<file path="config.mk">
export PLATFORM = ihp-sg13g2
export DESIGN_NAME = serial_ripple_subtractor_flat
export DESIGN_NICKNAME = d
export VERILOG_FILES = /design/src/rtl/serial_ripple_subtractor_if.sv /design/src/rtl/serial_ripple_subtractor.sv /design/src/flat_wrapper.sv
export SDC_FILE = /design/constraint.sdc
export NUM_CORES = 1
export LEC_CHECK = 0
export BUFFER_PORTS_ARGS = -buffer_cell sg13g2_buf_2
export CORE_AREA = 20 20 83 86
export CTS_CLUSTER_DIAMETER = 200
export DETAILED_ROUTE_END_ITERATION = 7
export DIE_AREA = 0 0 103 106
export PLACE_DENSITY = 0.64
export SLEW_MARGIN = 0
export SYNTH_ARGS = -nofsm -noshare
export SYNTH_HDL_FRONTEND = slang
export SYNTH_SLANG_ARGS = --single-unit
</file>
<file path="constraint.sdc">
create_clock -name clk -period 1 [get_ports clk]
set_clock_uncertainty 0.05 [all_clocks]
set_input_delay 0.2 -clock clk [delete_from_list [all_inputs] [get_ports clk]]
set_output_delay 0.2 -clock clk [all_outputs]
set_load 0.01 [all_outputs]
</file>
<file path="src/rtl/serial_ripple_subtractor_if.sv">
// serial_ripple_subtractor_if
//   Operand/result bundle for the bit-serial subtractor.
//   Handshake rule, both directions: a transfer happens on a rising clk edge
//   where valid and ready are both 1; the sender holds its payload stable
//   while valid is 1 and ready is 0.
//   Signals:
//     a, b, bi, in_vld : operand side, driven by the producer
//     in_rd            : subtractor can take an operand set
//     d, bo, out_vld   : result side, driven by the subtractor
//     out_rd           : consumer can take the result
//   Modports: master = producer/consumer side, slave = subtractor.
interface serial_ripple_subtractor_if #(
   parameter int DATA_WIDTH = 4
);
   logic [DATA_WIDTH-1:0] a;
   logic [DATA_WIDTH-1:0] b;
   logic                  bi;
   logic                  in_vld;
   logic                  in_rd;
   logic [DATA_WIDTH-1:0] d;
   logic                  bo;
   logic                  out_vld;
   logic                  out_rd;

   modport master (
      output a, b, bi, in_vld, out_rd,
      input  in_rd, d, bo, out_vld
   );

   modport slave (
      input  a, b, bi, in_vld, out_rd,
      output in_rd, d, bo, out_vld
   );
endinterface

</file>
<file path="src/rtl/serial_ripple_subtractor.sv">
// serial_ripple_subtractor
//   Bit-serial ripple subtractor: one full-subtractor cell reused over
//   DATA_WIDTH cycles, LSB first, computing {bo, d} = a - b - bi.
//   Ports:
//     clk       : clock, rising edge
//     rst       : synchronous reset, active-high
//     bus       : operand/result handshakes (slave modport)
//     dbg_state : current FSM state (0 IDLE, 1 RUN, 2 DONE)
module serial_ripple_subtractor #(
   parameter int DATA_WIDTH = 4
) (
   input  logic                          clk,
   input  logic                          rst,
   serial_ripple_subtractor_if.slave     bus,
   output logic [1:0]                    dbg_state
);

   localparam int CNT_W = (DATA_WIDTH > 1) ? $clog2(DATA_WIDTH) : 1;
   localparam logic [CNT_W-1:0] LAST_BIT = CNT_W'(DATA_WIDTH - 1);

   typedef enum logic [1:0] {
      IDLE = 2'd0,
      RUN  = 2'd1,
      DONE = 2'd2
   } state_t;

   state_t                state;
   state_t                state_nxt;
   logic [DATA_WIDTH-1:0] sa;
   logic [DATA_WIDTH-1:0] sb;
   logic [DATA_WIDTH-1:0] d_reg;
   logic [DATA_WIDTH-1:0] d_shift;
   logic                  br;
   logic                  br_nxt;
   logic                  diff;
   logic [CNT_W-1:0]      cnt;

   // Full-subtractor cell on the current LSBs.
   assign diff   = sa[0] ^ sb[0] ^ br;
   assign br_nxt = (~sa[0] & sb[0]) | (~sa[0] & br) | (sb[0] & br);

   // New difference bit enters at the MSB; written this way so that
   // DATA_WIDTH = 1 needs no special slice.
   always_comb begin
      d_shift = d_reg >> 1;
      d_shift[DATA_WIDTH-1] = diff;
   end

   always_comb begin
      state_nxt = state;
      case (state)
         IDLE:    if (bus.in_vld) state_nxt = RUN;
         RUN:     if (cnt == LAST_BIT) state_nxt = DONE;
         DONE:    if (bus.out_rd) state_nxt = IDLE;
         default: state_nxt = IDLE;
      endcase
   end

   always_ff @(posedge clk) begin
      if (rst) begin
         state <= IDLE;
         sa    <= '0;
         sb    <= '0;
         d_reg <= '0;
         br    <= 1'b0;
         cnt   <= '0;
      end else begin
         state <= state_nxt;
         case (state)
            IDLE: begin
               if (bus.in_vld) begin
                  sa  <= bus.a;
                  sb  <= bus.b;
                  br  <= bus.bi;
                  cnt <= '0;
               end
            end
            RUN: begin
               d_reg <= d_shift;
               br    <= br_nxt;
               sa    <= sa >> 1;
               sb    <= sb >> 1;
               cnt   <= cnt + CNT_W'(1);
            end
            default: ;
         endcase
      end
   end

   // Handshake outputs decode the registered state only.
   assign bus.in_rd   = (state == IDLE);
   assign bus.out_vld = (state == DONE);
   assign bus.d       = d_reg;
   assign bus.bo      = br;
   assign dbg_state   = state;

endmodule

</file>
<file path="src/flat_wrapper.sv">
// flat-port wrapper written by rule: the top's interface ports become plain ports
module serial_ripple_subtractor_flat 
#(
   parameter int DATA_WIDTH = 4
)
  (clk, rst, dbg_state, bus_a, bus_b, bus_bi, bus_in_vld, bus_out_rd, bus_in_rd, bus_d, bus_bo, bus_out_vld);
  serial_ripple_subtractor_if #(.DATA_WIDTH(DATA_WIDTH)) bus_i ();
  input  logic clk;
  input  logic rst;
  output logic [1:0] dbg_state;
  input wire logic [$bits(bus_i.a)-1:0] bus_a;
  input wire logic [$bits(bus_i.b)-1:0] bus_b;
  input wire logic [$bits(bus_i.bi)-1:0] bus_bi;
  input wire logic [$bits(bus_i.in_vld)-1:0] bus_in_vld;
  input wire logic [$bits(bus_i.out_rd)-1:0] bus_out_rd;
  output wire logic [$bits(bus_i.in_rd)-1:0] bus_in_rd;
  output wire logic [$bits(bus_i.d)-1:0] bus_d;
  output wire logic [$bits(bus_i.bo)-1:0] bus_bo;
  output wire logic [$bits(bus_i.out_vld)-1:0] bus_out_vld;
  assign bus_i.a = bus_a;
  assign bus_i.b = bus_b;
  assign bus_i.bi = bus_bi;
  assign bus_i.in_vld = bus_in_vld;
  assign bus_i.out_rd = bus_out_rd;
  assign bus_in_rd = bus_i.in_rd;
  assign bus_d = bus_i.d;
  assign bus_bo = bus_i.bo;
  assign bus_out_vld = bus_i.out_vld;
  serial_ripple_subtractor #(.DATA_WIDTH(DATA_WIDTH)) u_core (.clk(clk), .rst(rst), .bus(bus_i), .dbg_state(dbg_state));
endmodule
</file>
* Word level (Yosys, flattened, before mapping) *
Cells that the tools add are included.

operators by class
  add/sub/neg operators = 1
  eq/ne operators = 6
  reduce and logical (&&, ||, !) cells = 4
  mux-type cells = 12
  bitwise operators = 8

operators by type and width
  cell                                            number
  case mux 4 bit (2 select lines)                 2
  two-way mux 2 bit                               4
  two-way mux 4 bit                               2
  case mux 2 bit (3 select lines)                 1
  == test 2 bit (second input constant)           2
  != test 2 bit (second input constant)           2
  case mux 2 bit (2 select lines)                 1
  AND 1 bit                                       3
  AND reduction 3 bit                             1
  adder 2 x 1 -> 2 bit (second input constant)    1
  == test 2 x 1 -> 1 bit (second input constant)  1
  logical NOT 2 bit                               1
  != test 2 x 1 -> 1 bit (second input constant)  1
  bitwise OR 1 bit                                2
  case mux 1 bit (2 select lines)                 1
  AND reduction 2 bit                             1
  nonzero test 2 bit                              1
  XOR 1 bit                                       2
  two-way mux 1 bit                               1
  inverter 1 bit                                  1

storage, ports and cells
  input bits = 13
  register bits after elaboration = 17
  word-level logic and storage cells = 37

* Depth between registers and ports, before layout *
  depth after elaboration = 5
  mapped depth = 6

* Worst setup path after synthesis *
OpenSTA, ideal clock, no wires.

  path type = register to register
  start = register u_core.state[0] (netlist: u_core.dbg_state[0])
  end = register u_core.sb[1]
  period minus slack after synthesis = 0.969 ns
  path slack = 0.031 ns
  setup time = 0.124 ns
  cell stages (with the launch flop) = 6
  arrival time = 0.795 ns
  cell sequence = dfrbpq_1 -> buf_8 -> o21ai_1 -> buf_8 -> nor2b_2 -> nor3_2

between the ends
  cells in the longest elaborated chain, start to end = 3
  elaborated cells between the ends (all ways) = 6

RTL lines
  what                                                           RTL line                        text
  start, declared                                                serial_ripple_subtractor.sv:27  state_t state;
  start signal, assigned                                         serial_ripple_subtractor.sv:68  state <= state_nxt;
  == test 2 x 1 -> 1 bit or logical NOT 2 bit (tied branches)    serial_ripple_subtractor.sv:69  case (state)
  nonzero test 2 bit (no line) or != test 2 bit (tied branches)  n/a
  AND reduction 2 bit (no line)                                  n/a
  end signal, assigned                                           serial_ripple_subtractor.sv:73  sb <= bus.b;
  end signal, assigned                                           serial_ripple_subtractor.sv:82  sb <= sb >> 1;
  end, declared                                                  serial_ripple_subtractor.sv:30  logic [DATA_WIDTH-1:0] sb;

Parallel ways exist; a longest one is shown, timed or not.
A chain may end at the register's enable or synchronous reset.

* Worst setup path in the final report *
  start = register u_core.state[1] (netlist: u_core.dbg_state[1])
  end = register u_core.sa[3]

between the ends
  cells in the longest elaborated chain, start to end = 3
  elaborated cells between the ends (all ways) = 6

RTL lines
  what                                                           RTL line                        text
  == test 2 x 1 -> 1 bit or logical NOT 2 bit (tied branches)    serial_ripple_subtractor.sv:69
  nonzero test 2 bit (no line) or != test 2 bit (tied branches)  n/a
  AND reduction 2 bit (no line)                                  n/a
  end signal, assigned                                           serial_ripple_subtractor.sv:72  sa <= bus.a;
  end signal, assigned                                           serial_ripple_subtractor.sv:81  sa <= sa >> 1;
  end, declared                                                  serial_ripple_subtractor.sv:29  logic [DATA_WIDTH-1:0] sa;

Parallel ways exist; a longest one is shown, timed or not.

==> impl_metrics.py <==
metrics = {
    "status": {
        "status": "finished, final reports clean",
    },
    "routing": {
        "finalWirelength_um": 2930,
        "vias": 772,
        "detail-route-antenna-nets": 0,
        "wl_per_cell_um": 19.5,
        "drt_iter0_drc": 43,
        "drc": 0,
        "first_pass_iters": 3,
        "viasPerCell": 5.15,
    },
    "power_and_ir_drop": {
        "p_comb_share_pct": 10.5,
        "pwr-share-seq_pct": 70.5,
        "peakVddDrop_uv": 6520,
        "p_clk_share_pct": 19.0,
        "internal_power_mw": 1.14,
        "p_sw_share_pct": 18.1,
        "power.switching_mw": 0.253,
        "p_leak_nw": 114,
        "p_per_area_mw_per_mm2": 692,
    },
    "clocking": {
        "worstSkewPairLatency_ns": 0.19,
        "htree_levels": 2,
        "numCtsBuffers": 5,
        "clockRootBuffer": "buf_2",
        "cts.sinks": 17,
        "clkTransAtPathRegs_ns": 0.06,
        "max-clock-path-buffers": 2,
        "cts_tree": "done",
    },
    "run": {
        "cap_violations": 0,
    },
    "yosys": {
        "synth_top_area_share_pct": 51.5,
        "syn_area_per_cell_um2": 16.5,
        "yosysWarnings": 1,
        "synthFlopType": "dfrbpq_1",
        "syn_area_mm2": 0.00162,
        "synth_cell_types": 26,
        "syn-instance-count": 98,
        "synth_common_cells": "dfrbpq_1, nand2_1, a21oi_1",
        "seq_area_frac_synth_pct": 51.5,
        "post-synth-top-count-cell": "dfrbpq_1",
        "ys_seq_elements": 17,
        "synth_top_cell_by_area": "dfrbpq_1",
        "synthTopCellsByArea": "dfrbpq_1, nand2_1, a21oi_1",
    },
    "placed_design": {
        "placed_area_mm2": 0.00193,
        "dpl.hpwl_um": 2400,
        "io_buffers": 21,
        "place_congestion": 0.486,
        "detailedPlace.worstSlack_ns": 0.0567,
    },
    "sta": {
        "relSlewSlack_pct": 93.3,
        "whs_ns": 0.127,
        "drv_fanout": 0,
        "setup_violations": 0,
        "fin_crit_sh_pct": 94.7,
        "setup_slack_ns": 0.0535,
        "max_freq_mhz": 1060,
        "tightest_slew_ns": 0.167,
        "fin_tns_setup_ns": 0,
        "hold_viol": 0,
        "rsz0062_at_grt": "true",
        "period_needed_ns": 0.947,
        "drv_slew": 0,
    },
    "global_routing": {
        "grtUsageTotal_pct": 3.98,
        "grt_pass1_wl_um": 4670,
        "grt_overflow": 0,
        "metal3_usage_pct": 6.35,
        "grt_pass1_vias": 829,
        "grtUsagemetal2_pct": 10.0,
        "metal4_usage_pct": 0.0920,
        "busiest_layer": "Metal2",
        "antenna_found_initial": 0,
        "grt_max_degree": 9,
    },
    "setup_path": {
        "crit_type": "flop to flop",
        "required_ns": 1.02,
        "critPathMaxFanout": 4,
        "cp-end-kind": "flop",
        "cp.arrival_ns": 0.96,
        "crit_path_start_kind": "flop",
    },
    "floorplan": {
        "die_x_um": 103,
        "tap_cells": 0,
        "core_mm2": 0.00377,
        "die_area_mm2": 0.0109,
        "core.rowCount": 16,
        "top_level_ports": 22,
        "initial_core_util_pct": 42.9,
        "die_h_um": 106,
    },
    "cells_and_area": {
        "fillers": 239,
        "n_antenna_cell": 0,
        "area_growth_pct": 24.4,
        "nNetsFinal": 162,
        "finalInstanceArea_mm2": 0.00201,
        "final_layout_size_suffix_gt1_share_pct": 23.3,
    },
    "worst_hold_path": {
        "min_path_type": "input pin to flop",
    },
}
==> worst paths after layout <==
check,startpoint,endpoint,slack [ns],cells after the start
setup / recovery,u_core.dbg_state[1],u_core.sa[3],0.05,5
hold / removal,rst,u_core.sb[0],0.13,2
setup reg to reg,u_core.dbg_state[1],u_core.sa[3],0.05,5
hold reg to reg,u_core.sa[1],u_core.sa[1],0.26,2
==> layout make-up <==
type | count | area (um^2) | share of cell area (%)
multi-input cells | 66 | 655 | 32.5
tie cells | 17 | 123 | 6.13
repair buffers | 34 | 296 | 14.7
clock buffers | 5 | 45.4 | 2.25
clock inverters | 3 | 16.3 | 0.811
flip-flops and latches | 17 | 835 | 41.4
inverters | 8 | 43.5 | 2.16
==> critical path, cell delays in order (launching register included) <==
cell      delay, ns
dfrbpq_2       0.20
buf_1          0.10
nor2b_1        0.15
a22oi_1        0.09
o21ai_1        0.11
nor2b_1        0.12
==> layer usage <==
metal,share of wire [%],routed length [um]
Metal5,0,0
Metal3,43,1260
Metal4,1.2,35
Metal2,56,1630
==> per-stage QoR <==
stage                     power [mW]  cells  util [%]
after floorplan                 1.09    114         -
after global placement          1.14    141      51.1
after detailed placement        1.14    141      51.1
after CTS                       1.40    150      53.1
after global routing            1.45    150      53.4
final                           1.39    150      53.4
==> cells by family after synthesis <==
family,Yosys count,synth area share [%]
mux,3,3.48
flops,17,51.5
compound gates,25,16.2
simple gates,36,18.7
buf+inv,14,7.85
xor+xnor,2,1.79
other cells,1,0.448
==> power by group through the flow <==
stage                     sequential [mW]  combinational [mW]  clock, mW
after CTS                           0.982               0.144      0.274
final                               0.982               0.146      0.265
after detailed placement            0.996               0.142          0
after global routing                0.983               0.163      0.301
after floorplan                     0.993               0.100          0
after global placement              0.995               0.141          0
==> timing repair <==
item | CTS | global route
endpoints found under the setup margin | 1 | 5
setup buffers | 1 | 0
pin swaps | 0 | 0
gates resized for setup | 3 | 3
cloned | 0 | 0
hold buffers | 0 | 0
==> placed cells by master (no fill, tap or decap) <==
| master | n |
|---|---|
| dfrbpq_2 | 1 |
| nand3_1 | 1 |
| and2_1 | 1 |
| buf_4 | 1 |
| and3_1 | 1 |
| nand2_1 | 15 |
| a21o_1 | 1 |
| nor4_1 | 1 |
| dfrbpq_1 | 16 |
| nor3_1 | 1 |
| mux2_2 | 1 |
| nor2_1 | 7 |
| tiehi | 17 |
| nor2_2 | 2 |
| xnor2_1 | 2 |
| nand2b_1 | 2 |
| a21oi_1 | 12 |
| buf_1 | 10 |
| buf_2 | 28 |
| mux2_1 | 2 |
| o21ai_1 | 4 |
| nor2b_2 | 1 |
| inv_1 | 11 |
| a221oi_1 | 5 |
| nor3_2 | 1 |
| a22oi_1 | 3 |
| nor2b_1 | 3 |
No activity file was read; power rests on OpenSTA's default activity.
